### src/rtl/alu_issue_ctrl.sv
// ---------------------------------------------------------------------------
// alu_issue_ctrl
//   Initiator front-end for the alu. Commands are buffered in a small FIFO.
//   Each command is launched onto the alu operand bus for exactly one cycle.
//   The block then waits for the alu completion pulse, captures the result
//   and returns it on a valid/ready response port. Only one op is
//   outstanding at a time, and responses come back in command order.
//
// Parameters
//   FIFO_DEPTH      command FIFO entries (power of 2, >= 2)
//   TIMEOUT_CYCLES  watchdog limit in cycles (only with ALU_TIMEOUT_EN)
//
// Optional feature
//   ALU_TIMEOUT_EN  when defined, a watchdog ends an op that has run for
//                   TIMEOUT_CYCLES ISSUE/WAIT cycles. That op gets a response
//                   with rsp_c=0 and rsp_err=1. When undefined, WAIT holds
//                   indefinitely and rsp_err is tied to 0.
//
// Ports
//   clk, resetn                     clock, async active-low reset
//   cmd_valid/cmd_ready             command handshake
//   cmd_a, cmd_b, cmd_op            command payload (64/64/2 bits)
//   rsp_valid/rsp_ready             response handshake
//   rsp_c, rsp_err                  128-bit result, watchdog error flag
//   alu_A, alu_B, alu_opCode        operand bus to the alu (ISSUE only)
//   alu_C, alu_completed            result and one-cycle done pulse from the alu
//   busy                            FSM active or FIFO non-empty
//   stray_cnt                       saturating count of unexpected done pulses
// ---------------------------------------------------------------------------
module alu_issue_ctrl #(
  parameter int unsigned FIFO_DEPTH     = 4,
  parameter int unsigned TIMEOUT_CYCLES = 64
) (
  input  logic         clk,
  input  logic         resetn,
  input  logic         cmd_valid,
  output logic         cmd_ready,
  input  logic [63:0]  cmd_a,
  input  logic [63:0]  cmd_b,
  input  logic [1:0]   cmd_op,
  output logic         rsp_valid,
  input  logic         rsp_ready,
  output logic [127:0] rsp_c,
  output logic         rsp_err,
  output logic [63:0]  alu_A,
  output logic [63:0]  alu_B,
  output logic [1:0]   alu_opCode,
  input  logic [127:0] alu_C,
  input  logic         alu_completed,
  output logic         busy,
  output logic [7:0]   stray_cnt
);

  localparam int unsigned PTR_W = $clog2(FIFO_DEPTH);
  localparam int unsigned CNT_W = $clog2(FIFO_DEPTH + 1);

  typedef enum logic [1:0] {
    S_IDLE  = 2'd0,
    S_ISSUE = 2'd1,
    S_WAIT  = 2'd2,
    S_RESP  = 2'd3
  } state_t;

  state_t state, state_nx;

  // ---------------- command FIFO ----------------
  logic [129:0]     mem [FIFO_DEPTH];
  logic [PTR_W-1:0] wr_ptr, rd_ptr;
  logic [CNT_W-1:0] count;
  logic             push, pop;
  logic [129:0]     head;

  assign cmd_ready = (count != CNT_W'(FIFO_DEPTH));
  assign push      = cmd_valid && cmd_ready;
  // The head entry leaves the FIFO on the edge that ends the ISSUE cycle.
  assign pop       = (state == S_ISSUE);
  assign head      = mem[rd_ptr];

  always_ff @(posedge clk or negedge resetn) begin
    if (!resetn) begin
      wr_ptr <= '0;
      rd_ptr <= '0;
      count  <= '0;
    end else begin
      if (push) wr_ptr <= wr_ptr + PTR_W'(1);
      if (pop)  rd_ptr <= rd_ptr + PTR_W'(1);
      case ({push, pop})
        2'b10:   count <= count + CNT_W'(1);
        2'b01:   count <= count - CNT_W'(1);
        default: count <= count;
      endcase
    end
  end

  always_ff @(posedge clk) begin
    if (push) mem[wr_ptr] <= {cmd_op, cmd_b, cmd_a};
  end

  // ---------------- watchdog ----------------
  logic in_flight;
  logic wd_expire;

  assign in_flight = (state == S_ISSUE) || (state == S_WAIT);

`ifdef ALU_TIMEOUT_EN
  localparam int unsigned WD_W = $clog2(TIMEOUT_CYCLES);
  logic [WD_W-1:0] wd;

  // wd holds the index of the current ISSUE/WAIT cycle, starting at 0 in ISSUE.
  // Expiry fires in the TIMEOUT_CYCLES-th such cycle.
  assign wd_expire = in_flight && (wd == WD_W'(TIMEOUT_CYCLES - 1));

  always_ff @(posedge clk or negedge resetn) begin
    if (!resetn)                                    wd <= '0;
    else if (state == S_IDLE && state_nx == S_ISSUE) wd <= '0;
    else if (in_flight)                             wd <= wd + WD_W'(1);
  end
`else
  // The watchdog limit is only used when the watchdog is built in.
  localparam int unsigned unused_timeout_cycles = TIMEOUT_CYCLES;
  assign wd_expire = 1'b0;
`endif

  // ---------------- FSM ----------------
  always_ff @(posedge clk or negedge resetn) begin
    if (!resetn) state <= S_IDLE;
    else         state <= state_nx;
  end

  always_comb begin
    state_nx = state;
    case (state)
      S_IDLE:  if (count != '0) state_nx = S_ISSUE;
      S_ISSUE: state_nx = (alu_completed || wd_expire) ? S_RESP : S_WAIT;
      S_WAIT:  if (alu_completed || wd_expire) state_nx = S_RESP;
      S_RESP:  if (rsp_ready) state_nx = S_IDLE;
      default: state_nx = S_IDLE;
    endcase
  end

  always_comb begin
    alu_A      = '0;
    alu_B      = '0;
    alu_opCode = '0;
    if (state == S_ISSUE) begin
      alu_A      = head[63:0];
      alu_B      = head[127:64];
      alu_opCode = head[129:128];
    end
  end

  assign rsp_valid = (state == S_RESP);
  assign busy      = (state != S_IDLE) || (count != '0);

  // ---------------- response capture ----------------
  // A completion pulse beats the watchdog when both land in the same cycle.
  always_ff @(posedge clk or negedge resetn) begin
    if (!resetn)                        rsp_c <= '0;
    else if (in_flight && alu_completed) rsp_c <= alu_C;
`ifdef ALU_TIMEOUT_EN
    else if (wd_expire)                 rsp_c <= '0;
`endif
  end

`ifdef ALU_TIMEOUT_EN
  always_ff @(posedge clk or negedge resetn) begin
    if (!resetn)                        rsp_err <= 1'b0;
    else if (in_flight && alu_completed) rsp_err <= 1'b0;
    else if (wd_expire)                 rsp_err <= 1'b1;
  end
`else
  assign rsp_err = 1'b0;
`endif

  // ---------------- stray completion counter ----------------
  always_ff @(posedge clk or negedge resetn) begin
    if (!resetn)
      stray_cnt <= '0;
    else if (alu_completed && !in_flight && stray_cnt != 8'hFF)
      stray_cnt <= stray_cnt + 8'd1;
  end

endmodule

### config.mk
export PLATFORM = ihp-sg13g2
export DESIGN_NAME = alu_issue_ctrl
export DESIGN_NICKNAME = d
export VERILOG_FILES = /design/src/rtl/alu_issue_ctrl.sv
export SDC_FILE = /design/constraint.sdc
export NUM_CORES = 1
export LEC_CHECK = 0
export ABC_AREA = 1
export BUFFER_PORTS_ARGS = -buffer_cell sg13g2_buf_2
export CAP_MARGIN = 20
export CORE_ASPECT_RATIO = 1.2
export CORE_MARGIN = 22
export CORE_UTILIZATION = 35
export CTS_CLUSTER_SIZE = 6
export DETAILED_ROUTE_END_ITERATION = 16
export PLACE_DENSITY = 0.55
export SLEW_MARGIN = 20
export SYNTH_ARGS = -nofsm -noshare
export SYNTH_HDL_FRONTEND = slang
export SYNTH_SLANG_ARGS = --single-unit
export TNS_END_PERCENT = 1
### constraint.sdc
create_clock -name clk -period 1.4 [get_ports clk]
set_input_delay 0.28 -clock clk [delete_from_list [all_inputs] [get_ports clk]]
set_output_delay 0.28 -clock clk [all_outputs]
set_load 0.02 [all_outputs]
==> reports/qor.yml, run 1 <==
maximum_operating_frequency_mhz: 622
postSynth.topFlopCell: "sg13g2_dfrbpq_1"
coreArea_sq_um: 158000
hold_class: "in2reg"
setup.worst_path.start_class: "flip-flop"
clkLatencyLatePin_ns: 0.37
detail_route.wl_per_cell_microns: 28.2
grt_setup_unrepaired: "yes"
critPathMaxStageDelay_ns: 0.19
critical-path-top-cell-by-count: "sg13g2_buf_8"
h-tree-depth: 4
chipHeight_microns: 482
failed_checks: "fanout limit, setup timing"
routed-wl-metal4_microns: 1640
top_signal_layer_used: "Metal4"
viasPerCell: 5.36
synthToLayoutAreaGrowth_pct: 36.7
slew_at_the_pin_closest_to_its_max_slew_limit_ns: 0.419
timing.hold.ws_ns: 0.129
vias: 25500
crit-reg2reg-launch: "count[0]$_DFFE_PN0P_"
die_area_sq_um: 197000
floorplan.tapcells: 0
max_slew_margin_pct: 83.3
number_of_max_fanout_violations_in_the_final_report: 1
irDropWorstVdd_mv: 49.9
post-route-min-period_ns: 1.61
synth.cell_area_sq_um: 55900
floorplan.rows: 115
run_status: "finished with violations"
drt_first_iter_violations: 1105
hold_path.startpoint: "alu_C[60]"
wl_microns: 134000
design.final.nets: 5025
pre_cts_ws_ns: -0.171
io-pin-count: 533
setup.worst_path.class: "reg2out"
numCtsBuffers: 128
metal2Wirelength_microns: 74700
slowest_stage: "sg13g2_dfrbpq_2"
grt_usage_pct: 8.53
static-leakage-power_nw: 5700
final-instance-count-excl-fill: 4762
final_max_slew_viol_count: 0
timing.final.hold_violations: 0
clk_pin_slew_worst_paths_ns: 0.02
critPathRequiredTime_ns: 1.12
place.gp.congestion: 0.568
fin_ws_ns: -0.209
final_period_util_pct: 115
grt_max_degree: 17
critical_path_arrival_ns: 1.33
critical_path_peak_fanout: 8
seq_area_frac_synth_pct: 58.3
final_core_utilization_pct: 48.2
worst_setup_path_startpoint: "rd_ptr[0]$_DFFE_PN0P_"
routed-wl-metal3_microns: 57800
cts.sinks: 665
synth_cell_types: 26
cts-root-to-sink-buffers: 3
portBuffers: 531
tritoncts: "done"
end_kind: "primary output"
overflow_left_after_global_routing: 0
antenna_left: 0
share_of_post_route_cells_with_drive_strength_above_1_pct: 21.8
num_antenna_cells: 0
synth_area_per_inst_sq_um: 17.4
place_inst: 4484
first_pass_iters: 4
max_cap_violations: 0
synthesis.yosys.warnings: 1
power_per_cell_area_nw_per_um2: 1170
grt_first_pass_wirelength_microns: 194000
timing.clock.skew_ns: 0.0244
cts-root-buf: "sg13g2_buf_16"
grt_antenna_before_repair: 0
crit_path_cell_trace: "inv_4, buf_16, buf_8, buf_8, buf_8, o21ai_1, a21oi_1, buf_2"
finalSetupViolations: 130
detailedPlacementHpwl_microns: 102000
worst_path_dominant_cell_family: "buffers and inverters"
drc_markers: 0
critical_path_buf_inv_count: 6
first_global_vias: 26400
syn_inst: 3211
start_util_pct: 35.3
synth.ff_latch_count: 665
die_x_microns: 409
sequential cells by signal (all words and copies together), names as in the netlist:
signal     count
count          3
rsp_c        128
wr_ptr         2
mem          520
state          2
rd_ptr         2
stray_cnt      8
worst paths after layout:
| check | end | slack, ns | depth (start not counted) |
|---|---|---|---|
| worst min register to register | wr_ptr[0]$_DFFE_PN0P_ | 0.28 | 1 |
| worst max register to register | mem[0][75]$_DFFE_PP_ | 0.01 | 11 |
| max in group asynchronous | rsp_c[86]$_DFFE_PN0P_ | 0.66 | 4 |
| worst max-delay path | alu_A[41] | -0.21 | 8 |
| min in group asynchronous | stray_cnt[4]$_DFFE_PN0P_ | 0.16 | 1 |
| worst min-delay path | rsp_c[60]$_DFFE_PN0P_ | 0.13 | 2 |
what timing repair did:
action / in CTS / in global routing
pin swaps: 77 / 45
endpoints found under the setup margin: 141 / 272
resized for setup: 187 / 114
cloned: 0 / 0
hold buffers: 108 / 41
hold endpoints to repair: 108 / 82
setup buffers: 0 / 0
layer usage:
metal | global-route usage (%) | up-vias
Metal5 | 0 | -
Metal4 | 0.0856 | 0
Metal3 | 13.6 | 219
Metal2 | 21.2 | 11600
Metal1 | - | 13700
layout by cell type, fill, tap and decap left out, types with 77 or more instances in the layout:
master                netlist  routed
sg13g2_buf_16               1     141
sg13g2_nand3_1            140     140
sg13g2_a21oi_2              0      77
sg13g2_mux2_1             128     128
sg13g2_o21ai_1            654     654
sg13g2_nand2_1            543     543
sg13g2_buf_1               60     179
sg13g2_tiehi                1     520
sg13g2_dfrbpq_1           665     663
sg13g2_nand2b_1           263     263
sg13g2_buf_8               58     107
sg13g2_buf_2               87     612
sg13g2_buf_4               37      86
sg13g2_a21oi_1            262     185
sg13g2_dlygate4sd3_1        0     149
sg13g2_inv_1              277     274
synth_stat cells (2+ instances only):
master	instances	share of area, %
sg13g2_nand2_2	6	0.12
sg13g2_buf_1	60	0.78
sg13g2_nand2b_1	263	4.3
sg13g2_buf_2	87	1.4
sg13g2_o21ai_1	654	11
sg13g2_nor2_1	8	0.10
sg13g2_nand4_1	2	0.039
sg13g2_buf_8	58	2.4
sg13g2_xnor2_1	7	0.18
sg13g2_inv_1	277	2.7
sg13g2_dfrbpq_1	665	58
sg13g2_nor2_2	2	0.039
sg13g2_mux2_1	128	4.2
sg13g2_xor2_1	4	0.10
sg13g2_a21oi_1	262	4.3
sg13g2_nand2_1	543	7.1
sg13g2_nand3_1	140	2.3
sg13g2_buf_4	37	0.96
cell type report:
cell class	instances	area, sq um
clock buffers	129	5850
clock inverters	1	5.44
fillers	9169	82000
inverters	278	1540
multi-input cells	2023	19000
flip-flops and latches	665	32600
tie cells	521	3780
repair buffers	1145	13600
cell families after synthesis:
group,share of synthesized area (%)
simple gates,14.0
compound gates,14.9
flops,58.3
buf+inv,8.40
mux,4.16
xor+xnor,0.286
other cells,0.0260
stage by stage:
step	cell area, sq um	TNS, ns	power (mW)
after floorplan	59700	0	56.9
after detailed placement	66100	-2.69	66.8
final	76400	-19.57	89.3
after CTS	74900	-33.78	88.6
after global routing	76400	-47.36	93.7
after global placement	66100	-0.0249	66.5
where the power goes:
group	switching (mW)	total [mW]	internal, mW
Sequential	2.80	40.8	38.0
Combinational	15.4	28.8	13.4
Clock	6.33	19.7	13.3
(Power assumes the default switching activity.)
==> inputs of run 2 (changes only) <==
- CORE_MARGIN: 22 -> unset
- CTS_CLUSTER_DIAMETER: unset -> 120
==> reports/qor.yml, run 2 (synthesis results as in run 1) <==
detail_route.wl_per_cell_microns: 27.9  # -1.1%
power_per_cell_area_nw_per_um2: 1170  # -0.12%
routed-wl-metal4_microns: 1910  # +16%
clkLatencyLatePin_ns: 0.37  # about the same
first_pass_iters: 5  # +1
power.switching_fraction_pct: 27.3  # -0.10 points
layout.cells.most_common_list: "sg13g2_dfrbpq_1, sg13g2_o21ai_1, sg13g2_buf_2"
irDropWorstVdd_mv: 31.1  # -38%
critical_path_peak_fanout: 8  # unchanged
postPlaceCellArea_sq_um: 66300  # +0.34%
wl_microns: 133000  # -1.0%
cts-root-buf: "sg13g2_buf_16"
stdcell_area_sq_um: 77200  # +1.1%
critical_path_arrival_ns: 1.35  # +0.02 ns
most_common_cell_after_layout_fill_and_taps_aside: "sg13g2_dfrbpq_1"
antenna_left: 0  # unchanged
synthToLayoutAreaGrowth_pct: 38.2
critPathRequiredTime_ns: 1.12  # about the same
floorplan.tapcells: 0  # unchanged
timing.setup.tns_ns: -20.25  # -0.681 ns
floorplan.rows: 115  # unchanged
top_regs: "mem (520), rsp_c (128), stray_cnt (8)"
worstRegToRegCells: 7  # -4
max_flop_register: "mem"
start_util_pct: 35.3  # unchanged
drc_markers: 0  # unchanged
clk_pin_slew_worst_paths_ns: 0.02  # about the same
maximum_operating_frequency_mhz: 615  # -1.1%
chipHeight_microns: 473  # -1.9%
grt_usage_pct: 8.87  # +0.34 points
top_signal_layer_used: "Metal5"
fin_ws_ns: -0.227  # -0.0181 ns
post-route-min-period_ns: 1.63  # +0.0181 ns
cts-root-to-sink-buffers: 3  # unchanged
finalSetupViolations: 130  # unchanged
drt_first_iter_violations: 1132  # +2.4%
end_kind: "primary output"
place.gp.congestion: 0.525  # -7.6%
timing.clock.skew_ns: 0.0333  # +0.00892 ns
critPathMaxStageDelay_ns: 0.19  # about the same
totalPowerFinal_mw: 90.2  # +1.0%
final-seq-area_sq_um: 32600  # about the same
share_of_post_route_cells_with_drive_strength_above_1_pct: 23.2  # +1.4 points
grt_first_pass_wirelength_microns: 195000  # +0.58%
grt_max_degree: 17  # unchanged
routed-wl-metal3_microns: 57900  # +0.15%
num_antenna_cells: 0  # unchanged
vias: 25800  # +1.1%
final_max_slew_viol_count: 0  # unchanged
timing.critical_path.depth: 8  # unchanged
run_status: "finished with violations"
detailedPlacementHpwl_microns: 101000  # -0.93%
setup.worst_path.class: "reg2out"
max_slew_margin_pct: 86.4  # +3.2 points
grt_antenna_before_repair: 0  # unchanged
viasPerCell: 5.41  # +1.0%
critical-path-top-cell-by-count: "sg13g2_buf_8"
static-leakage-power_nw: 5680  # -0.34%
design.final.nets: 5026  # +0.020%
failed_checks: "fanout limit, setup timing"
final_period_util_pct: 116  # +1.3 points
cell_internal_pwr_mw: 65.5  # +1.1%
h-tree-depth: 4  # unchanged
timing.hold.ws_ns: 0.165  # +0.0358 ns
power_switching_mw: 24.6  # +0.63%
coreArea_sq_um: 158000  # unchanged
portBuffers: 531  # unchanged
grt_setup_unrepaired: "yes"
hold_class: "in2reg"
die_area_sq_um: 189000  # -4.0%
max_ffs_per_register: 520  # unchanged
comb_power_share_pct: 32.8  # +0.5 points
cts.sinks: 665  # unchanged
metal2Wirelength_microns: 72800  # -2.5%
number_of_max_fanout_violations_in_the_final_report: 1  # unchanged
worst_path_dominant_cell_family: "buffers and inverters"
critical_path_buf_inv_count: 5  # -1
slew_at_the_pin_closest_to_its_max_slew_limit_ns: 0.340  # -0.0793 ns
tritoncts: "done"
io-pin-count: 533  # unchanged
crit_path_cell_trace: "buf_4, buf_8, buf_8, buf_4, nand2b_1, nand3_1, a21oi_2, buf_8"
first_global_vias: 26600  # +0.65%
overflow_left_after_global_routing: 0  # unchanged
numCtsBuffers: 129  # +0.78%
power.share.sequential_pct: 45.4  # -0.3 points
max_cap_violations: 0  # unchanged
min_delay_path_depth: 3  # +1
timing.final.hold_violations: 0  # unchanged
multiInputGateArea_sq_um: 19200  # +0.74%
slowest_stage: "sg13g2_dfrbpq_2"
setup.worst_path.start_class: "flip-flop"
clock_power_share_pct: 21.9  # about the same
fill_cells: 9045  # -1.4%
final_core_utilization_pct: 48.8  # +0.54 points
die_x_microns: 400  # -2.2%
## run 2: changes by cell type in the layout (fill, tap and decap cells not counted), sizes merged
cell | before | now
buf | 1125 | 1141
dlygate4sd3 | 149 | 134
## run 2: layout make-up
type / instances / area share (%)
Clock buffer: 130 / 7.61
Timing Repair Buffer: 1145 / 18.5
Multi-Input combinational cell: 2023 / 24.8
Tie cell: 521 / 4.90
Inverter: 278 / 1.98
Sequential cell: 665 / 42.2
Clock inverter: 1 / 0.0141
## run 2: path summary, 6_finish.rpt
path / to / slack, ns / start
setup / recovery: alu_A[43] / -0.23 / rd_ptr[0]$_DFFE_PN0P_
hold / removal: mem[0][101]$_DFFE_PP_ / 0.16 / cmd_b[37]
setup reg to reg: rsp_c[104]$_DFFE_PN0P_ / 0.15 / state[0]$_DFFE_PN0P_
hold reg to reg: wr_ptr[0]$_DFFE_PN0P_ / 0.28 / wr_ptr[0]$_DFFE_PN0P_
max in group asynchronous: rsp_c[21]$_DFFE_PN0P_ / 0.76 / resetn
min in group asynchronous: rsp_c[47]$_DFFE_PN0P_ / 0.18 / resetn
## run 2: through the flow
step	setup WS, ns	instances
after floorplan	0.246	3730
after global placement	-0.0357	4492
after detailed placement	-0.244	4494
after CTS	-0.333	4751
after global routing	-0.435	4763
final	-0.227	4763
## run 2: power groups by stage
stage | registers (mW) | clock network (mW) | logic [mW]
6_report | 40.9 | 19.7 | 29.5
2_1_floorplan | 41.2 | 0 | 15.7
3_3_place_gp | 40.9 | 0 | 25.7
4_1_cts | 40.9 | 20.0 | 27.8
5_1_grt | 41.6 | 20.7 | 32.4
3_5_place_dp | 41.0 | 0 | 25.9
## run 2: worst register-to-register path, delay by kind of cell (launching register included)
kind,cells,stage delay [ns]
flip-flops,1,0.18
AND/OR/NAND/NOR,1,0.10
XOR/XNOR,1,0.16
multiplexers,1,0.19
buffers and inverters,4,0.49
## run 2: repair_timing
action,4_1_cts,5_1_grt
hold endpoints to repair,125,16
gates resized for setup,193,257
hold buffers,125,9
setup endpoints to repair,131,552
pin swaps,37,9
setup buffers,1,3
## run 2: metal layers
layer / up-vias / track usage, %
Metal5: - / 0.0325
Metal4: 6 / 0.0996
Metal3: 265 / 14.3
Metal2: 11800 / 21.7
Metal1: 13700 / -
==> inputs of run 3 (changes only) <==
- SETUP_SLACK_MARGIN: unset -> 0.1
==> reports/qor.yml, run 3 (synthesis results as in run 1) <==
die_x_microns: 400  # unchanged
floorplan.rows: 115  # unchanged
max_flop_register: "mem"
numCtsBuffers: 129  # unchanged
max_cap_violations: 0  # unchanged
die_area_sq_um: 189000  # unchanged
final-instance-count-excl-fill: 4763  # unchanged
finalSetupViolations: 130  # unchanged
viasPerCell: 5.41  # about the same
place.gp.congestion: 0.525  # unchanged
share_of_post_route_cells_with_drive_strength_above_1_pct: 23.6  # +0.34 points
grt_max_degree: 17  # unchanged
portBuffers: 531  # unchanged
failed_checks: "fanout limit, setup timing"
fin_ws_ns: -0.225  # +0.00146 ns
detailedPlacementHpwl_microns: 101000  # unchanged
clkLatencyLatePin_ns: 0.38  # about the same
drt_first_iter_violations: 1058  # -6.5%
stdcell_area_sq_um: 77500  # +0.34%
static-leakage-power_nw: 5670  # -0.17%
tritoncts: "done"
start_util_pct: 35.3  # unchanged
critical_path_arrival_ns: 1.35  # about the same
chipHeight_microns: 473  # unchanged
slew_at_the_pin_closest_to_its_max_slew_limit_ns: 0.330  # -0.0101 ns
timing.final.hold_violations: 0  # unchanged
most_common_cell_after_layout_fill_and_taps_aside: "sg13g2_dfrbpq_1"
drc_markers: 0  # unchanged
cts.sinks: 665  # unchanged
design.final.nets: 5026  # unchanged
number_of_max_fanout_violations_in_the_final_report: 1  # unchanged
coreArea_sq_um: 158000  # unchanged
num_antenna_cells: 0  # unchanged
place_inst: 4494  # unchanged
timing.clock.skew_ns: 0.0341  # +0.000788 ns
worstSetupEndpoint: "alu_A[43]"
overflow_left_after_global_routing: 0  # unchanged
first_pass_iters: 5  # unchanged
run_status: "finished with violations"
setup.worst_path.class: "reg2out"
critical_path_peak_fanout: 8  # unchanged
max_slew_margin_pct: 86.8  # +0.40 points
maximum_operating_frequency_mhz: 615  # about the same
worstRegToRegCells: 10  # +3
post-route-min-period_ns: 1.63  # -0.00146 ns
antenna_left: 0  # unchanged
setup.worst_path.start_class: "flip-flop"
wl_microns: 133000  # about the same
reg2reg_setup_slack_ns: 0.11  # -0.04 ns
first_global_vias: 26600  # +0.0038%
final_period_util_pct: 116  # about the same
grt_usage_pct: 8.87  # about the same
grt_first_pass_wirelength_microns: 195000  # about the same
synthToLayoutAreaGrowth_pct: 38.7
worst_setup_path_startpoint: "rd_ptr[0]$_DFFE_PN0P_"
grt_setup_unrepaired: "yes"
grt_antenna_before_repair: 0  # unchanged
min_delay_path_depth: 3  # unchanged
critPathRequiredTime_ns: 1.12  # about the same
detail_route.wl_per_cell_microns: 27.9  # about the same
crit-reg2reg-launch: "count[1]$_DFFE_PN0P_"
cts-root-to-sink-buffers: 3  # unchanged
final_max_slew_viol_count: 0  # unchanged
hold_class: "in2reg"
h-tree-depth: 4  # unchanged
cts-root-buf: "sg13g2_buf_16"
irDropWorstVdd_mv: 31.1  # about the same
totalPowerFinal_mw: 90.4  # +0.26%
top_regs: "mem (520), rsp_c (128), stray_cnt (8)"
hold_path.startpoint: "cmd_b[37]"
regToRegEndpoint: "mem[3][67]$_DFFE_PP_"
floorplan.tapcells: 0  # unchanged
power_per_cell_area_nw_per_um2: 1170  # about the same
postPlaceCellArea_sq_um: 66300  # unchanged
vias: 25800  # -0.043%
max_ffs_per_register: 520  # unchanged
io-pin-count: 533  # unchanged
layout.cells.most_common_list: "sg13g2_dfrbpq_1, sg13g2_o21ai_1, sg13g2_buf_2"
clk_pin_slew_worst_paths_ns: 0.02  # about the same
end_kind: "primary output"
## run 3: layout make-up
cell class                 count  area [sq um]
timing repair buffer        1145         14600
clock inverter                 1          10.9
fill                        9033         80900
multi-input combinational   2023         19200
tie                          521          3780
clock buffer                 130          5880
sequential                   665         32600
inverter                     278          1530
## run 3: worst min-delay path by stage
stage                                        to  slack (ns)
after floorplan           wr_ptr[0]$_DFFE_PN0P_        0.26
after global placement    rd_ptr[1]$_DFFE_PN0P_        0.27
after detailed placement  rd_ptr[1]$_DFFE_PN0P_        0.28
after CTS                  mem[2][18]$_DFFE_PP_       0.005
after global routing       mem[1][14]$_DFFE_PP_       0.001
final                     mem[0][101]$_DFFE_PP_        0.16
## run 3: timing repair
action,4_1_cts,5_1_grt
gates cloned,0,0
pin swaps,39,15
hold endpoints to repair,125,16
setup endpoints to repair,242,632
hold buffers,125,9
setup buffers,1,3
gates resized for setup,208,279
## run 3: metal layers
metal   routed length [microns]  track usage (%)
Metal2                    72900             21.7
Metal3                    57900             14.3
Metal4                     2020           0.0996
Metal5                      138           0.0325
## run 3: report_power, final
group          internal [mW]  total, mW  switching, mW
Sequential              38.0       40.9           2.88
Clock                   13.4       19.7           6.33
Combinational           14.3       29.8           15.4
Total                   65.7       90.4           24.7
## run 3: critical path: stages, from the launching register on
cell and delay (ns):
sg13g2_dfrbpq_2 0.19, sg13g2_buf_4 0.10, sg13g2_buf_8 0.10, sg13g2_buf_8 0.09, sg13g2_buf_4 0.10, sg13g2_nand2b_1 0.05, sg13g2_nand3_1 0.11, sg13g2_a21oi_2 0.14
sg13g2_buf_8 0.11
## run 3: per-stage QoR
stage | utilization (%) | TNS, ns | setup slack (ns) | hold WS (ns)
after floorplan | - | 0 | 0.246 | 0.260
after global placement | 41.9 | -0.164 | -0.0357 | 0.274
after detailed placement | 41.9 | -2.82 | -0.244 | 0.279
after CTS | 47.7 | -35.34 | -0.333 | 0.00539
after global routing | 48.9 | -56.60 | -0.435 | 0.00103
final | 48.9 | -20.16 | -0.225 | 0.164
